<file path="config.mk">
export PLATFORM = asap7
export DESIGN_NAME = sample_sequencer_flat
export DESIGN_NICKNAME = d
export VERILOG_FILES = /design/src/rtl/sample_sequencer_if.sv /design/src/rtl/sample_sequencer.sv /design/src/flat_wrapper.sv
export SDC_FILE = /design/constraint.sdc
export NUM_CORES = 1
export LEC_CHECK = 0
export BUFFER_PORTS_ARGS = -buffer_cell BUFx2_ASAP7_75t_R
export CORE_MARGIN = 1.5
export CORE_UTILIZATION = 61
export CORNER = BC
export DETAILED_ROUTE_END_ITERATION = 7
export HOLD_SLACK_MARGIN = 2.0
export MAX_ROUTING_LAYER = M5
export PLACE_DENSITY_LB_ADDON = 0.05
export SYNTH_ARGS = -nofsm -noshare
export SYNTH_HDL_FRONTEND = slang
export SYNTH_SLANG_ARGS = --single-unit
</file>
<file path="constraint.sdc">
# times in ps, capacitances in fF
create_clock -name sysclk -period 450 [get_ports sysclk]
set_input_delay 22.5 -clock sysclk [delete_from_list [all_inputs] [get_ports sysclk]]
set_output_delay 22.5 -clock sysclk [all_outputs]
set_load 5 [all_outputs]
</file>
<file path="src/rtl/sample_sequencer_if.sv">
// Signal bundle between the sample sequencer and the audio path
// (spi2adc, var_delay, spi2dac/pwm). The master side is the sequencer.
interface sample_sequencer_if #(
    parameter int DW   = 10,
    parameter int DLYW = 9
);
    logic            enable;
    logic            clr_status;
    logic [DLYW-1:0] delay_sw;
    logic            adc_start;
    logic            adc_valid;
    logic [DW-1:0]   adc_data;
    logic            proc_en;
    logic [DW-1:0]   proc_data;
    logic [DLYW-1:0] proc_delay;
    logic [DW-1:0]   proc_result;
    logic            dac_start;
    logic [DW-1:0]   dac_data;
    logic            busy;
    logic            overrun;
    logic [7:0]      timeout_cnt;

    modport master (
        input  enable, clr_status, delay_sw, adc_valid, adc_data, proc_result,
        output adc_start, proc_en, proc_data, proc_delay, dac_start, dac_data,
               busy, overrun, timeout_cnt
    );

    modport slave (
        output enable, clr_status, delay_sw, adc_valid, adc_data, proc_result,
        input  adc_start, proc_en, proc_data, proc_delay, dac_start, dac_data,
               busy, overrun, timeout_cnt
    );
endinterface

</file>
<file path="src/rtl/sample_sequencer.sv">
// Per-sample scheduler: sample tick -> ADC start -> var_delay strobe -> DAC load.
// Recovers from a missing ADC result by reusing the previous sample, and
// flags ticks that land while a frame is still in flight.
//
//  state       | meaning
//  ------------+------------------------------------------------------------
//  ST_IDLE     | waiting for the sample tick (dac_start may be pulsing here)
//  ST_WAIT_ADC | conversion started, waiting for adc_valid or timeout
//  ST_PROC     | var_delay computing; dac_data loaded on terminal count
module sample_sequencer #(
    parameter int DIV         = 5000,
    parameter int ADC_TIMEOUT = 2000,
    parameter int PROC_CYCLES = 4,
    parameter int DW          = 10,
    parameter int DLYW        = 9
) (
    input  logic                sysclk,
    input  logic                rst_n,
    sample_sequencer_if.master  bus
);

    localparam int CW   = (DIV > 1) ? $clog2(DIV) : 1;
    localparam int TMAX = (ADC_TIMEOUT > PROC_CYCLES) ? ADC_TIMEOUT : PROC_CYCLES;
    localparam int TW   = $clog2(TMAX + 1);

    typedef enum logic [1:0] {
        ST_IDLE     = 2'd0,
        ST_WAIT_ADC = 2'd1,
        ST_PROC     = 2'd2
    } state_t;

    state_t          state_q, state_d;
    logic [CW-1:0]   cnt_q, cnt_d;
    logic [TW-1:0]   tmr_q, tmr_d;
    logic            adc_start_q, adc_start_d;
    logic            proc_en_q, proc_en_d;
    logic            dac_start_q, dac_start_d;
    logic [DW-1:0]   proc_data_q, proc_data_d;
    logic [DLYW-1:0] proc_delay_q, proc_delay_d;
    logic [DW-1:0]   dac_data_q, dac_data_d;
    logic            overrun_q, overrun_d;
    logic [7:0]      timeout_cnt_q, timeout_cnt_d;

    logic tick;
    logic wait_done;
    logic adc_timeout;

    // The wait window is the ADC_TIMEOUT cycles following the start strobe,
    // so the timer is held during the strobe cycle itself.
    assign tick        = (cnt_q == CW'(DIV - 1));
    assign wait_done   = !adc_start_q && (tmr_q == '0);
    assign adc_timeout = (state_q == ST_WAIT_ADC) && !bus.adc_valid && wait_done;

    // Free-running sample period counter, independent of enable.
    always_comb begin
        cnt_d = tick ? '0 : cnt_q + CW'(1);
    end

    // State register.
    always_ff @(posedge sysclk or negedge rst_n) begin
        if (!rst_n) begin
            state_q <= ST_IDLE;
        end else begin
            state_q <= state_d;
        end
    end

    // Next-state logic; adc_valid takes priority over a same-cycle timeout.
    always_comb begin
        state_d = state_q;
        case (state_q)
            ST_IDLE:     if (tick && bus.enable)             state_d = ST_WAIT_ADC;
            ST_WAIT_ADC: if (bus.adc_valid || wait_done)     state_d = ST_PROC;
            ST_PROC:     if (tmr_q == '0)                    state_d = ST_IDLE;
            default:                                         state_d = ST_IDLE;
        endcase
    end

    // Output, timer, slew and status next-values; all outputs are registered.
    always_comb begin
        adc_start_d   = 1'b0;
        proc_en_d     = 1'b0;
        dac_start_d   = 1'b0;
        tmr_d         = tmr_q;
        proc_data_d   = proc_data_q;
        proc_delay_d  = proc_delay_q;
        dac_data_d    = dac_data_q;

        case (state_q)
            ST_IDLE: begin
                if (tick && bus.enable) begin
                    adc_start_d = 1'b1;
                    tmr_d       = TW'(ADC_TIMEOUT - 1);
                end
            end
            ST_WAIT_ADC: begin
                if (bus.adc_valid || wait_done) begin
                    proc_en_d = 1'b1;
                    tmr_d     = TW'(PROC_CYCLES);
                    if (bus.adc_valid) begin
                        proc_data_d = bus.adc_data;
                    end
                    if (proc_delay_q < bus.delay_sw) begin
                        proc_delay_d = proc_delay_q + DLYW'(1);
                    end else if (proc_delay_q > bus.delay_sw) begin
                        proc_delay_d = proc_delay_q - DLYW'(1);
                    end
                end else if (!adc_start_q) begin
                    tmr_d = tmr_q - TW'(1);
                end
            end
            ST_PROC: begin
                if (tmr_q == '0) begin
                    dac_data_d  = bus.proc_result;
                    dac_start_d = 1'b1;
                end else begin
                    tmr_d = tmr_q - TW'(1);
                end
            end
            default: begin
                tmr_d = '0;
            end
        endcase

        // Set/increment beats a coincident clear.
        overrun_d = overrun_q;
        if (tick && (state_q != ST_IDLE)) begin
            overrun_d = 1'b1;
        end else if (bus.clr_status) begin
            overrun_d = 1'b0;
        end

        timeout_cnt_d = timeout_cnt_q;
        if (adc_timeout) begin
            if (timeout_cnt_q != 8'hFF) begin
                timeout_cnt_d = timeout_cnt_q + 8'd1;
            end
        end else if (bus.clr_status) begin
            timeout_cnt_d = 8'd0;
        end
    end

    // Datapath and registered-output flops.
    always_ff @(posedge sysclk or negedge rst_n) begin
        if (!rst_n) begin
            cnt_q         <= '0;
            tmr_q         <= '0;
            adc_start_q   <= 1'b0;
            proc_en_q     <= 1'b0;
            dac_start_q   <= 1'b0;
            proc_data_q   <= '0;
            proc_delay_q  <= '0;
            dac_data_q    <= '0;
            overrun_q     <= 1'b0;
            timeout_cnt_q <= 8'd0;
        end else begin
            cnt_q         <= cnt_d;
            tmr_q         <= tmr_d;
            adc_start_q   <= adc_start_d;
            proc_en_q     <= proc_en_d;
            dac_start_q   <= dac_start_d;
            proc_data_q   <= proc_data_d;
            proc_delay_q  <= proc_delay_d;
            dac_data_q    <= dac_data_d;
            overrun_q     <= overrun_d;
            timeout_cnt_q <= timeout_cnt_d;
        end
    end

    assign bus.adc_start   = adc_start_q;
    assign bus.proc_en     = proc_en_q;
    assign bus.dac_start   = dac_start_q;
    assign bus.proc_data   = proc_data_q;
    assign bus.proc_delay  = proc_delay_q;
    assign bus.dac_data    = dac_data_q;
    assign bus.busy        = (state_q != ST_IDLE);
    assign bus.overrun     = overrun_q;
    assign bus.timeout_cnt = timeout_cnt_q;

endmodule

</file>
<file path="src/flat_wrapper.sv">
// flat-port wrapper written by rule: the top's interface ports become plain ports
module sample_sequencer_flat 
#(
    parameter int DIV         = 5000,
    parameter int ADC_TIMEOUT = 2000,
    parameter int PROC_CYCLES = 4,
    parameter int DW          = 10,
    parameter int DLYW        = 9
)
  (sysclk, rst_n, bus_enable, bus_clr_status, bus_delay_sw, bus_adc_valid, bus_adc_data, bus_proc_result, bus_adc_start, bus_proc_en, bus_proc_data, bus_proc_delay, bus_dac_start, bus_dac_data, bus_busy, bus_overrun, bus_timeout_cnt);
  sample_sequencer_if #(.DW(DW), .DLYW(DLYW)) bus_i ();
  input  logic sysclk;
  input  logic rst_n;
  input wire logic [$bits(bus_i.enable)-1:0] bus_enable;
  input wire logic [$bits(bus_i.clr_status)-1:0] bus_clr_status;
  input wire logic [$bits(bus_i.delay_sw)-1:0] bus_delay_sw;
  input wire logic [$bits(bus_i.adc_valid)-1:0] bus_adc_valid;
  input wire logic [$bits(bus_i.adc_data)-1:0] bus_adc_data;
  input wire logic [$bits(bus_i.proc_result)-1:0] bus_proc_result;
  output wire logic [$bits(bus_i.adc_start)-1:0] bus_adc_start;
  output wire logic [$bits(bus_i.proc_en)-1:0] bus_proc_en;
  output wire logic [$bits(bus_i.proc_data)-1:0] bus_proc_data;
  output wire logic [$bits(bus_i.proc_delay)-1:0] bus_proc_delay;
  output wire logic [$bits(bus_i.dac_start)-1:0] bus_dac_start;
  output wire logic [$bits(bus_i.dac_data)-1:0] bus_dac_data;
  output wire logic [$bits(bus_i.busy)-1:0] bus_busy;
  output wire logic [$bits(bus_i.overrun)-1:0] bus_overrun;
  output wire logic [$bits(bus_i.timeout_cnt)-1:0] bus_timeout_cnt;
  assign bus_i.enable = bus_enable;
  assign bus_i.clr_status = bus_clr_status;
  assign bus_i.delay_sw = bus_delay_sw;
  assign bus_i.adc_valid = bus_adc_valid;
  assign bus_i.adc_data = bus_adc_data;
  assign bus_i.proc_result = bus_proc_result;
  assign bus_adc_start = bus_i.adc_start;
  assign bus_proc_en = bus_i.proc_en;
  assign bus_proc_data = bus_i.proc_data;
  assign bus_proc_delay = bus_i.proc_delay;
  assign bus_dac_start = bus_i.dac_start;
  assign bus_dac_data = bus_i.dac_data;
  assign bus_busy = bus_i.busy;
  assign bus_overrun = bus_i.overrun;
  assign bus_timeout_cnt = bus_i.timeout_cnt;
  sample_sequencer #(.DIV(DIV), .ADC_TIMEOUT(ADC_TIMEOUT), .PROC_CYCLES(PROC_CYCLES), .DW(DW), .DLYW(DLYW)) u_core (.sysclk(sysclk), .rst_n(rst_n), .bus(bus_i));
endmodule
</file>
==> impl_metrics.py, run 1 <==
metrics = {
    "outcome": {
        "run_status": "finished clean",
    },
    "floorplan": {
        "die_y_extent_um": 12.42,
        "initial_utilization_pct": 62.80,
        "core.rowCount": 34,
        "die_w_um": 12.42,
        "top_level_ports": 76,
        "floorplan.core_area_um2": 86.26,
        "fp.dieArea_um2": 154.3,
    },
    "layout": {
        "seqCellArea_um2": 25.40,
        "final_layout_size_suffix_gt1_share_pct": 36.66,
        "fillerInstances": 430,
        "area.growth.synth_to_final_pct": 25.06,
        "finalNonFillerCells": 619,
        "finalCoreUtilization_pct": 78.53,
        "diodes": 0,
        "num-nets-final": 581,
        "multi_input_comb_area_um2": 25.24,
    },
    "worst_hold_path": {
        "min-delay-start": "bus_clr_status",
        "hold_path_end": "u_core.bus.timeout_cnt[7]",
        "holdCritPathClass": "in2reg",
        "min_delay_path_depth": 4,
    },
    "critical_path": {
        "worstPathBufferInverterCount": 0,
        "crit-reg2reg-launch": "u_core.bus.proc_delay[3]",
        "crit_arrival_ps": 374,
        "endpoint_kind": "flop",
        "reg2reg_depth": 11,
        "critPathMostFrequentCell": "AND3x1_ASAP7_75t_R",
        "cpLargestDelayFamily": "compound AO/OA/AOI/OAI gates",
        "cp.required_ps": 483,
        "worst-setup-path-type": "reg2reg",
        "timing.reg2reg.setup_slack_ps": 108,
        "cp_cell_sequence": "XNOR2x2, OR3x1, OA21x2, OAI21x1, MAJx2, FAx1, AND3x1, AND3x1, NAND2x1, AO21x1, XNOR2x1",
        "crit-reg2reg-capture": "u_core.bus.proc_delay[7]",
        "path_max_fanout": 14,
        "worst_path_max_delay_cell": "DFFASRHQNx1_ASAP7_75t_R",
        "worst_path_largest_cell_delay_ps": 67,
        "worstSetupStartpointType": "flop",
    },
    "cts": {
        "cts_buffers": 9,
        "cts-root-buf": "BUFx2_ASAP7_75t_R",
        "numClockSinks": 67,
        "tritoncts_clock_tree": "done",
        "clock_tree.htree_level_count": 3,
        "clkLatencyLatePin_ps": 46,
        "cts.clk_slew.worst_paths_ps": 25,
        "cts-root-to-sink-buffers": 2,
    },
    "detailed_routing": {
        "drtIter0Drc": 119,
        "dr.max_layer_used": "M5",
        "ant_nets": 0,
        "m4WireLength_um": 79,
        "drt-total-wl_um": 1056,
        "dr_wl_m3_um": 545,
        "m2Wirelength_um": 356,
        "route.vias.total": 3959,
        "routed_wl_per_cell_um": 1.706,
        "detail_route.first_pass.iterations": 4,
        "drc_errors": 0,
        "route.detailed.vias_per_inst": 6.396,
    },
    "placement": {
        "placed_cells_incl_taps": 567,
        "gp_congestion": 0.5639,
        "port_buffers": 75,
        "detailedPlace.worstSlack_ps": 115.0,
        "post-dp-hpwl_um": 747,
    },
    "timing": {
        "postLayoutSetupSlackWorst_ps": 108.3,
        "max_slew_margin_pct": 28.95,
        "clock_tree_skew_after_final_layout_ps": 3.748,
        "post-route-period-util_pct": 75.93,
        "setup_total_negative_slack_ps": 0,
        "measured_slew_at_the_worst_slew_check_pin_ps": 227.4,
        "setup_viol": 0,
        "rsz_0062_raised_after_global_routing": "no",
        "hold_viol": 0,
        "final.min_clock_period_ps": 341.7,
        "final.hold.worst_slack_ps": 5.871,
        "report.final.slew_viol_count": 0,
        "max_freq_mhz": 2927,
    },
    "synthesis": {
        "synth-warning-count": 1,
        "postSynthAreaPerCell_um2": 0.1464,
        "synthTopCellsByArea": "DFFASRHQNx1_ASAP7_75t_R, AO21x1_ASAP7_75t_R, INVx1_ASAP7_75t_R, OA21x2_ASAP7_75t_R, OAI21x1_ASAP7_75t_R",
        "ys_seq_area_share_pct": 46.89,
        "syn_area_um2": 54.17,
        "synthDominantCellAreaShare_pct": 46.89,
        "yosys_register_bits": 67,
        "synthCells": 370,
        "synth.lib_cells_used.distinct": 38,
        "netlist.top_cell.by_area": "DFFASRHQNx1_ASAP7_75t_R",
    },
    "job": {
        "max-cap-violations": 0,
    },
    "power": {
        "sequentialPowerShare_pct": 41.1,
        "power.leakage_uw": 0.03702,
        "clock_network_fraction_of_total_power_pct": 48.8,
        "max-vdd-ir-drop_mv": 1.920,
        "comb_power_share_pct": 10.0,
        "p_int_uw": 233.7,
        "power_density_nw_per_um2": 4931,
        "power.switching_uw": 100.3,
        "swShare_pct": 30.02,
    },
    "global_route": {
        "track_usage_pct": 11.28,
        "largest_net_degree_at_the_start_of_global_routing": 68,
        "global_route.overflow_total": 0,
        "first_global_vias": 3887,
        "first_pass_grt_wire_length_um": 1740,
    },
}
worst register-to-register path, stage delays in order, from the launching register on:
cell	delay [ps]
DFFASRHQNx1_ASAP7_75t_R	67
XNOR2x2_ASAP7_75t_R	34
OR3x1_ASAP7_75t_R	21
OA21x2_ASAP7_75t_R	18
OAI21x1_ASAP7_75t_R	45
MAJx2_ASAP7_75t_R	33
FAx1_ASAP7_75t_R	26
AND3x1_ASAP7_75t_R	27
AND3x1_ASAP7_75t_R	15
NAND2x1_ASAP7_75t_R	7
AO21x1_ASAP7_75t_R	19
XNOR2x1_ASAP7_75t_R	16
cell families (layout without fill, tap and decap cells):
kind of cell	after synthesis	after routing	synth area share, %
buffers and inverters	66	181	6.433
adder cells (fa/ha/maj)	4	4	1.104
AO/OA/AOI/OAI	100	100	19.33
flip-flops	67	67	46.89
XOR/XNOR	21	21	6.433
other	1	67	0.08075
AND/OR/NAND/NOR	111	111	19.73
power groups by stage:
stage | Sequential, µW | Clock (µW) | Combinational [µW]
2_1_floorplan | 142 | 0 | 13.4
6_report | 137 | 163 | 33.5
3_5_place_dp | 142 | 0 | 26.2
5_1_grt | 138 | 171 | 35.4
4_1_cts | 137 | 164 | 33.1
3_3_place_gp | 142 | 0 | 26.0
cells in the mapped netlist:
cell / number
XOR2x1_ASAP7_75t_R: 1
DFFASRHQNx1_ASAP7_75t_R: 67
OR5x1_ASAP7_75t_R: 2
AND4x1_ASAP7_75t_R: 4
OAI21x1_ASAP7_75t_R: 17
AND2x4_ASAP7_75t_R: 1
OA21x2_ASAP7_75t_R: 20
NOR2x1_ASAP7_75t_R: 7
OAI22x1_ASAP7_75t_R: 1
AND5x2_ASAP7_75t_R: 2
INVx1_ASAP7_75t_R: 53
OR2x2_ASAP7_75t_R: 11
AND2x2_ASAP7_75t_R: 18
OR3x1_ASAP7_75t_R: 18
NAND2x2_ASAP7_75t_R: 2
TIEHIx1_ASAP7_75t_R: 1
AO22x1_ASAP7_75t_R: 2
NAND2x1_ASAP7_75t_R: 21
BUFx6f_ASAP7_75t_R: 3
AND5x1_ASAP7_75t_R: 1
OA211x2_ASAP7_75t_R: 1
AO21x1_ASAP7_75t_R: 43
OA22x2_ASAP7_75t_R: 1
XOR2x2_ASAP7_75t_R: 5
OR4x1_ASAP7_75t_R: 8
XNOR2x1_ASAP7_75t_R: 7
MAJx2_ASAP7_75t_R: 3
BUFx2_ASAP7_75t_R: 8
AOI21x1_ASAP7_75t_R: 2
AO32x1_ASAP7_75t_R: 4
AOI22x1_ASAP7_75t_R: 9
INVx2_ASAP7_75t_R: 1
FAx1_ASAP7_75t_R: 1
AND3x1_ASAP7_75t_R: 14
AND3x2_ASAP7_75t_R: 1
BUFx3_ASAP7_75t_R: 1
AND3x4_ASAP7_75t_R: 1
XNOR2x2_ASAP7_75t_R: 8
cells in the final DEF, fill, tap and decap left out, types with 2 or more instances in the layout:
cell type	synthesis	routed
BUFx2_ASAP7_75t_R	8	121
DFFASRHQNx1_ASAP7_75t_R	67	67
TIEHIx1_ASAP7_75t_R	1	67
INVx1_ASAP7_75t_R	53	53
AO21x1_ASAP7_75t_R	43	43
NAND2x1_ASAP7_75t_R	21	21
OA21x2_ASAP7_75t_R	20	20
AND2x2_ASAP7_75t_R	18	18
OR3x1_ASAP7_75t_R	18	18
OAI21x1_ASAP7_75t_R	17	17
AND3x1_ASAP7_75t_R	14	14
OR2x2_ASAP7_75t_R	11	11
AOI22x1_ASAP7_75t_R	9	9
XNOR2x2_ASAP7_75t_R	8	8
OR4x1_ASAP7_75t_R	8	8
NOR2x1_ASAP7_75t_R	7	7
XNOR2x1_ASAP7_75t_R	7	7
XOR2x2_ASAP7_75t_R	5	5
AND4x1_ASAP7_75t_R	4	4
AO32x1_ASAP7_75t_R	4	4
MAJx2_ASAP7_75t_R	3	3
AO22x1_ASAP7_75t_R	2	2
OR5x1_ASAP7_75t_R	2	2
AND5x2_ASAP7_75t_R	2	2
AOI21x1_ASAP7_75t_R	2	2
NAND2x2_ASAP7_75t_R	2	2
BUFx12_ASAP7_75t_R	0	2
INVx4_ASAP7_75t_R	0	2
BUFx8_ASAP7_75t_R	0	2
routing by layer:
layer,vias up,global-route usage (%)
M6,0,-
M5,0,4.016
M7,-,-
M2,2146,18.09
M3,234,18.14
M4,66,2.017
M1,1513,-
through the flow:
step,cell area [µm²],power [µW]
floorplan,57.05,155.2
global placement,63.39,168.1
detailed placement,63.39,168.2
CTS,67.74,334.4
global route,67.74,343.9
finish,67.74,334.0
worst max-delay path by stage:
stage | start | end | cells after the start
after floorplan | u_core.bus.proc_delay[4] | u_core.bus.proc_delay[7] | 13
after global placement | u_core.bus.proc_delay[3] | u_core.bus.proc_delay[7] | 11
final | u_core.bus.proc_delay[3] | u_core.bus.proc_delay[7] | 11
after detailed placement | u_core.bus.proc_delay[3] | u_core.bus.proc_delay[7] | 11
after CTS | u_core.bus.proc_delay[4] | u_core.bus.proc_delay[7] | 11
after global routing | u_core.bus.proc_delay[4] | u_core.bus.proc_delay[7] | 11
sequential cells by signal (all words and copies together) (netlist names):
register                count
u_core.bus.adc_start        1
u_core.bus.dac_data        10
u_core.bus.dac_start        1
u_core.bus.overrun          1
u_core.bus.proc_data       10
u_core.bus.proc_delay       9
u_core.bus.proc_en          1
u_core.bus.timeout_cnt      8
u_core.cnt_q               13
u_core.state_q              2
u_core.tmr_q               11
what timing repair did:
item                                   in CTS  in global routing
gates resized for setup                     0                  0
endpoints found under the hold margin      24                  0
hold buffers                               36                  0
setup buffers                               0                  0
area by class of cell:
class                           count  area share [%]
Clock buffer                       14           2.282
Tie cell                           67           4.326
Inverter                           54           3.508
Multi-Input combinational cell    236           37.26
Clock inverter                      2          0.2583
Sequential cell                    67           37.49
Tap cell                           68           2.927
Timing Repair Buffer              111           11.95
Power figures use the tool's default switching activity.
==> run 2: changes to the inputs <==
Settings changed: ABC_AREA set to 1, CORE_UTILIZATION 61 to 58.
Clock period 450 ps to 320 ps, I/O delays scaled along.
==> impl_metrics.py, run 2 <==
metrics = {
    "outcome": {
        "run_status": "finished with violations",
        "failed_checks": "negative hold slack",
    },
    "floorplan": {
        "die_w_um": 13.23,
        "core.rowCount": 37,
        "floorplan.core_area_um2": 102.0,
        "initial_utilization_pct": 59.55,
        "fp.dieArea_um2": 175.1,
        "top_level_ports": 76,
        "die_y_extent_um": 13.23,
    },
    "synthesis": {
        "yosys_register_bits": 67,
        "ys_seq_area_share_pct": 41.83,
        "synthMostInstantiatedCell": "INVx1_ASAP7_75t_R",
        "synthDominantCellAreaShare_pct": 41.83,
        "synth.lib_cells_used.distinct": 31,
        "synthTopCellsByArea": "DFFASRHQNx1_ASAP7_75t_R, XOR2x2_ASAP7_75t_R, OAI21x1_ASAP7_75t_R, INVx1_ASAP7_75t_R, NOR2x1_ASAP7_75t_R",
        "netlist_top_cells_count": "INVx1_ASAP7_75t_R, DFFASRHQNx1_ASAP7_75t_R, NOR2x1_ASAP7_75t_R",
        "postSynthAreaPerCell_um2": 0.1396,
        "syn_area_um2": 60.71,
        "synth-warning-count": 1,
        "netlist.top_cell.by_area": "DFFASRHQNx1_ASAP7_75t_R",
        "async_flop_share_pct": 100.0,
        "synth_top_flop_cell": "DFFASRHQNx1_ASAP7_75t_R",
        "synthCells": 435,
    },
    "cts": {
        "ctsResizeCount": 0,
        "cts.clk_slew.worst_paths_ps": 27,
        "cts-root-buf": "BUFx2_ASAP7_75t_R",
        "clkLatencyLatePin_ps": 47,
        "postCtsSetupBuffers": 0,
        "numClockSinks": 67,
        "clock_tree.htree_level_count": 3,
        "tritoncts_clock_tree": "done",
        "cts_buffers": 9,
        "cts-root-to-sink-buffers": 2,
    },
    "global_route": {
        "track_usage_pct": 10.90,
        "global_route.overflow_total": 0,
        "first_pass_grt_wire_length_um": 1964,
        "first_global_vias": 4163,
        "largest_net_degree_at_the_start_of_global_routing": 68,
    },
    "timing": {
        "postLayoutSetupSlackWorst_ps": 13.24,
        "setup_viol": 0,
        "post-route-period-util_pct": 95.86,
        "final.min_clock_period_ps": 306.8,
        "hold_viol": 1,
        "clock_tree_skew_after_final_layout_ps": 4.733,
        "max_freq_mhz": 3260,
        "final.hold.worst_slack_ps": -0.6555,
        "rsz_0062_raised_after_global_routing": "no",
        "setup_total_negative_slack_ps": 0,
        "max_slew_margin_pct": 24.29,
        "report.final.slew_viol_count": 0,
        "measured_slew_at_the_worst_slew_check_pin_ps": 242.3,
    },
    "critical_path": {
        "cp.required_ps": 361,
        "crit_arrival_ps": 348,
        "path_max_fanout": 5,
        "worst_path_largest_cell_delay_ps": 61,
        "worst-setup-path-type": "reg2reg",
        "cp_cell_sequence": "NAND2x2, NOR2x2, AND2x4, NAND2x2, NOR2x2, NAND2x2, NOR2x2, NAND2x2, NOR2x2, NAND2x2, NOR2x2, NAND2x1, NAND2x1, NAND2x2, BUFx3, OAI21x1",
        "cpLargestDelayFamily": "simple AND/OR/NAND/NOR gates",
        "critPathMostFrequentCell": "NAND2x2_ASAP7_75t_R",
        "worstSetupStartpointType": "flop",
        "worst_path_max_delay_cell": "DFFASRHQNx1_ASAP7_75t_R",
        "worstPathBufferInverterCount": 1,
        "endpoint_kind": "flop",
    },
    "placement": {
        "placed_cell_area_um2": 71.46,
        "port_buffers": 75,
        "post-dp-hpwl_um": 874.9,
        "detailedPlace.worstSlack_ps": 19.46,
        "gp_congestion": 0.5701,
    },
    "detailed_routing": {
        "ant_nets": 0,
        "dr_wl_m3_um": 619,
        "drc_errors": 0,
        "drtIter0Drc": 84,
        "drt-total-wl_um": 1200,
        "detail_route.first_pass.iterations": 4,
        "routed_wl_per_cell_um": 1.681,
        "route.vias.total": 4440,
        "m2Wirelength_um": 438,
        "route.detailed.vias_per_inst": 6.218,
        "m4WireLength_um": 93,
    },
    "layout": {
        "area.growth.synth_to_final_pct": 25.91,
        "final_layout_size_suffix_gt1_share_pct": 36.25,
        "largestRegisters": "u_core.cnt_q x13, u_core.tmr_q x11",
        "most_frequent_standard_cell_in_the_layout_excluding_fill_and_tap_cells": "BUFx2_ASAP7_75t_R",
        "num-nets-final": 670,
        "layout.cell_area.non_filler_um2": 76.44,
        "max_ffs_per_register": 13,
        "layout_common_cells": "BUFx2_ASAP7_75t_R, INVx1_ASAP7_75t_R, DFFASRHQNx1_ASAP7_75t_R, TIEHIx1_ASAP7_75t_R, NOR2x1_ASAP7_75t_R",
        "top_register": "u_core.cnt_q",
        "diodes": 0,
    },
    "power": {
        "power_density_nw_per_um2": 5884,
        "power.leakage_uw": 0.04369,
        "max-vdd-ir-drop_mv": 3.366,
    },
    "worst_hold_path": {
        "holdCritPathClass": "in2async",
    },
    "job": {
        "max-cap-violations": 0,
    },
}
run 2: metrics by stage:
| step | hold WS [ps] | util [%] | total power [µW] | cells |
|---|---|---|---|---|
| floorplan | -0.9035 | - | 212.0 | 501 |
| global placement | 25.97 | 70.08 | 230.5 | 651 |
| detailed placement | 25.34 | 70.08 | 230.8 | 651 |
| CTS | 2.002 | 74.83 | 450.9 | 712 |
| global route | 3.937 | 74.98 | 465.3 | 714 |
| finish | -0.6555 | 74.98 | 449.8 | 714 |
run 2: per-layer routing:
layer  track usage, %  up-vias  share of wire, %
M7                  -        -                 0
M2              18.36     2407                37
M3              17.40      264                52
M1                  -     1718                 -
M4              1.917       51               7.8
M6                  -        0                 0
M5              3.069        0               4.1
run 2: cells by family after synthesis:
kind of cell / Yosys count / synth area share [%]
xor gates and xnor gates: 36 / 9.534
DFF: 67 / 41.83
AOI/OAI and AO/OA: 102 / 18.30
and+or+nand+nor: 140 / 22.67
other: 1 / 0.07205
adders and majority gates: 3 / 0.7685
buffers and inverters: 86 / 6.820
run 2: worst paths after layout:
path | startpoint | to | slack [ps] | depth (start not counted)
max | u_core.tmr_q[0] | u_core.bus.timeout_cnt[1] | 13 | 16
min | rst_n | u_core.bus.proc_data[7] | -0.7 | 1
max reg2reg | u_core.tmr_q[0] | u_core.bus.timeout_cnt[1] | 13 | 16
min reg2reg | u_core.cnt_q[0] | u_core.cnt_q[0] | 39 | 0
max in group asynchronous | rst_n | u_core.bus.timeout_cnt[1] | 259 | 1
min in group sysclk | bus_clr_status | u_core.bus.overrun | 11 | 5
run 2: worst reg2reg max path: stages, from the launching register on:
cell                     delay [ps]
DFFASRHQNx1_ASAP7_75t_R          61
NAND2x2_ASAP7_75t_R              18
NOR2x2_ASAP7_75t_R               11
AND2x4_ASAP7_75t_R               18
NAND2x2_ASAP7_75t_R              10
NOR2x2_ASAP7_75t_R               14
NAND2x2_ASAP7_75t_R              13
NOR2x2_ASAP7_75t_R               15
NAND2x2_ASAP7_75t_R              14
NOR2x2_ASAP7_75t_R               14
NAND2x2_ASAP7_75t_R              15
NOR2x2_ASAP7_75t_R               14
NAND2x1_ASAP7_75t_R              17
NAND2x1_ASAP7_75t_R              22
NAND2x2_ASAP7_75t_R              17
BUFx3_ASAP7_75t_R                19
OAI21x1_ASAP7_75t_R               9
run 2: cell type report:
cell class                      instances  area [µm²]
Multi-Input combinational cell        281       31.13
Inverter                               76       3.412
Sequential cell                        67       25.40
Fill cell                             526       25.52
Tap cell                               74       2.158
Clock buffer                           12       1.196
Timing Repair Buffer                  133       9.856
Tie cell                               67       2.931
Clock inverter                          4      0.3645
run 2: what timing repair did:
item | in CTS | in global routing
endpoints found under the setup margin | 0 | 0
hold endpoints to repair | 24 | 4
hold buffers | 45 | 2
run 2: report_power, final:
part	switching [µW]	total, µW	internal, µW
Combinational	29.6	52.2	22.6
Clock	120	212	92.4
Sequential	0.650	185	185
Total	150	450	300
==> run 3: changes to the inputs <==
Settings changed: BUFFER_PORTS_ARGS -buffer_cell BUFx2_ASAP7_75t_R to -buffer_cell BUFx4_ASAP7_75t_R.
==> impl_metrics.py, run 3 (synthesized netlist as in run 2, its figures left out) <==
metrics = {
    "global_route": {
        "grt-busiest-layer": "M2",
        "use_m3_pct": 15.64,
        "global_route.overflow_total": 0,
        "first_global_vias": 4129,
        "largest_net_degree_at_the_start_of_global_routing": 58,
        "track_usage_pct": 10.63,
        "first_pass_grt_wire_length_um": 1919,
        "grt_m2_usage_pct": 19.63,
        "grt.m4_usage_pct": 1.739,
    },
    "layout": {
        "max_ffs_per_register": 13,
        "final_layout_size_suffix_gt1_share_pct": 35.14,
        "fillerInstances": 542,
        "most_frequent_standard_cell_in_the_layout_excluding_fill_and_tap_cells": "BUFx4_ASAP7_75t_R",
        "diodes": 0,
        "area.growth.synth_to_final_pct": 28.22,
        "finalNonFillerCells": 703,
        "largestRegisters": "u_core.cnt_q x13, u_core.tmr_q x11",
        "layout_common_cells": "BUFx4_ASAP7_75t_R, INVx1_ASAP7_75t_R, DFFASRHQNx1_ASAP7_75t_R, TIEHIx1_ASAP7_75t_R, BUFx2_ASAP7_75t_R",
        "top_register": "u_core.cnt_q",
        "layout.cell_area.non_filler_um2": 77.84,
        "num-nets-final": 659,
    },
    "timing": {
        "max_freq_mhz": 3326,
        "postLayoutSetupSlackWorst_ps": 19.35,
        "report.final.slew_viol_count": 0,
        "hold_viol": 0,
        "setup_viol": 0,
        "measured_slew_at_the_worst_slew_check_pin_ps": 122.8,
        "clock_tree_skew_after_final_layout_ps": 4.272,
        "rsz_0062_raised_after_global_routing": "no",
        "post-route-period-util_pct": 93.95,
        "final.hold.worst_slack_ps": 5.295,
        "max_slew_margin_pct": 61.62,
        "final.min_clock_period_ps": 300.7,
        "setup_total_negative_slack_ps": 0,
    },
    "cts": {
        "cts_hold_buffers": 34,
        "tritoncts_clock_tree": "done",
        "clkLatencyLatePin_ps": 47,
        "cts.clk_slew.worst_paths_ps": 25,
        "ctsResizeCount": 0,
        "cts-root-buf": "BUFx2_ASAP7_75t_R",
        "cts-root-to-sink-buffers": 2,
        "numClockSinks": 67,
        "clock_tree.htree_level_count": 3,
        "postCtsSetupBuffers": 0,
        "cts_buffers": 9,
    },
    "critical_path": {
        "worst-setup-path-type": "reg2reg",
        "crit-reg2reg-launch": "u_core.tmr_q[1]",
        "path_max_fanout": 5,
        "timing.reg2reg.setup_slack_ps": 19,
        "cp.required_ps": 362,
        "worstSetupStartpointType": "flop",
        "crit_arrival_ps": 343,
        "reg2reg_depth": 16,
        "crit-reg2reg-capture": "u_core.bus.timeout_cnt[3]",
        "endpoint_kind": "flop",
    },
    "floorplan": {
        "fp.dieArea_um2": 175.1,
        "floorplan.core_area_um2": 102.0,
        "top_level_ports": 76,
        "die_w_um": 13.23,
        "die_y_extent_um": 13.23,
        "initial_utilization_pct": 59.55,
        "core.rowCount": 37,
    },
    "worst_hold_path": {
        "holdCritPathClass": "in2async",
    },
    "power": {
        "power_density_nw_per_um2": 5785,
        "power.leakage_uw": 0.04618,
        "max-vdd-ir-drop_mv": 2.769,
    },
    "placement": {
        "port_buffers": 75,
        "detailedPlace.worstSlack_ps": 23.62,
        "placed_cell_area_um2": 73.73,
        "placed_cells_incl_taps": 652,
        "post-dp-hpwl_um": 855.1,
        "gp_congestion": 0.5790,
    },
    "detailed_routing": {
        "drc_errors": 0,
        "routed_wl_per_cell_um": 1.624,
        "route.vias.total": 4387,
        "ant_nets": 0,
        "drtIter0Drc": 81,
        "drt-total-wl_um": 1142,
        "route.detailed.vias_per_inst": 6.240,
        "detail_route.first_pass.iterations": 4,
    },
    "outcome": {
        "run_status": "finished clean",
    },
    "job": {
        "max-cap-violations": 0,
    },
}
==> run 3: critical path, stage by stage, from the launching register on <==
cell	delay, ps
DFFASRHQNx1_ASAP7_75t_R	56
NAND2x2_ASAP7_75t_R	19
NOR2x2_ASAP7_75t_R	11
AND2x4_ASAP7_75t_R	18
NAND2x2_ASAP7_75t_R	10
NOR2x2_ASAP7_75t_R	14
NAND2x2_ASAP7_75t_R	13
NOR2x2_ASAP7_75t_R	15
NAND2x2_ASAP7_75t_R	13
NOR2x2_ASAP7_75t_R	14
NAND2x2_ASAP7_75t_R	15
NOR2x2_ASAP7_75t_R	14
NAND2x1_ASAP7_75t_R	17
NAND2x1_ASAP7_75t_R	21
NAND2x2_ASAP7_75t_R	15
BUFx3_ASAP7_75t_R	20
OAI21x1_ASAP7_75t_R	8
==> run 3: worst max path at each step <==
| stage | start | endpoint | slack (ps) |
|---|---|---|---|
| 4_1_cts | u_core.tmr_q[1] | u_core.bus.timeout_cnt[1] | 19 |
| 3_5_place_dp | u_core.tmr_q[1] | u_core.bus.timeout_cnt[4] | 24 |
| 5_1_grt | u_core.tmr_q[1] | u_core.bus.timeout_cnt[1] | 6 |
| 2_1_floorplan | u_core.bus.proc_delay[8] | u_core.bus.proc_delay[7] | 4 |
| 6_report | u_core.tmr_q[1] | u_core.bus.timeout_cnt[3] | 19 |
| 3_3_place_gp | u_core.tmr_q[1] | u_core.bus.timeout_cnt[1] | 29 |
==> run 3: report_power, final <==
group / leakage (µW) / switching, µW / internal [µW]
clock: 0.00117 / 120 / 92.4
sequential: 0.00698 / 0.629 / 185
combinational: 0.0380 / 28.2 / 24.7
total: 0.0462 / 149 / 302
==> run 3: cell type report <==
| class | instances | area [µm²] | share of cell area (%) |
|---|---|---|---|
| multi-input combinational | 281 | 31.13 | 39.99 |
| sequential | 67 | 25.40 | 32.63 |
| timing repair buffer | 122 | 11.26 | 14.46 |
| inverter | 76 | 3.412 | 4.383 |
| tie | 67 | 2.931 | 3.765 |
| tap | 74 | 2.158 | 2.772 |
| clock buffer | 12 | 1.196 | 1.536 |
| clock inverter | 4 | 0.3645 | 0.4683 |
==> run 3: metal layers <==
metal	up-vias	wire length (µm)	part of all wire, %
M1	1695	-	-
M2	2401	446	39
M3	237	552	48
M4	54	93	8.1
M5	0	49	4.3
M6	0	0	0
M7	-	0	0
==> run 3: through the flow <==
| step | total power [µW] | util, % |
|---|---|---|
| detailed placement | 236.4 | 72.32 |
| finish | 450.4 | 76.35 |
| global route | 466.5 | 76.35 |
| floorplan | 212.0 | - |
| CTS | 452.7 | 76.28 |
| global placement | 236.1 | 72.32 |
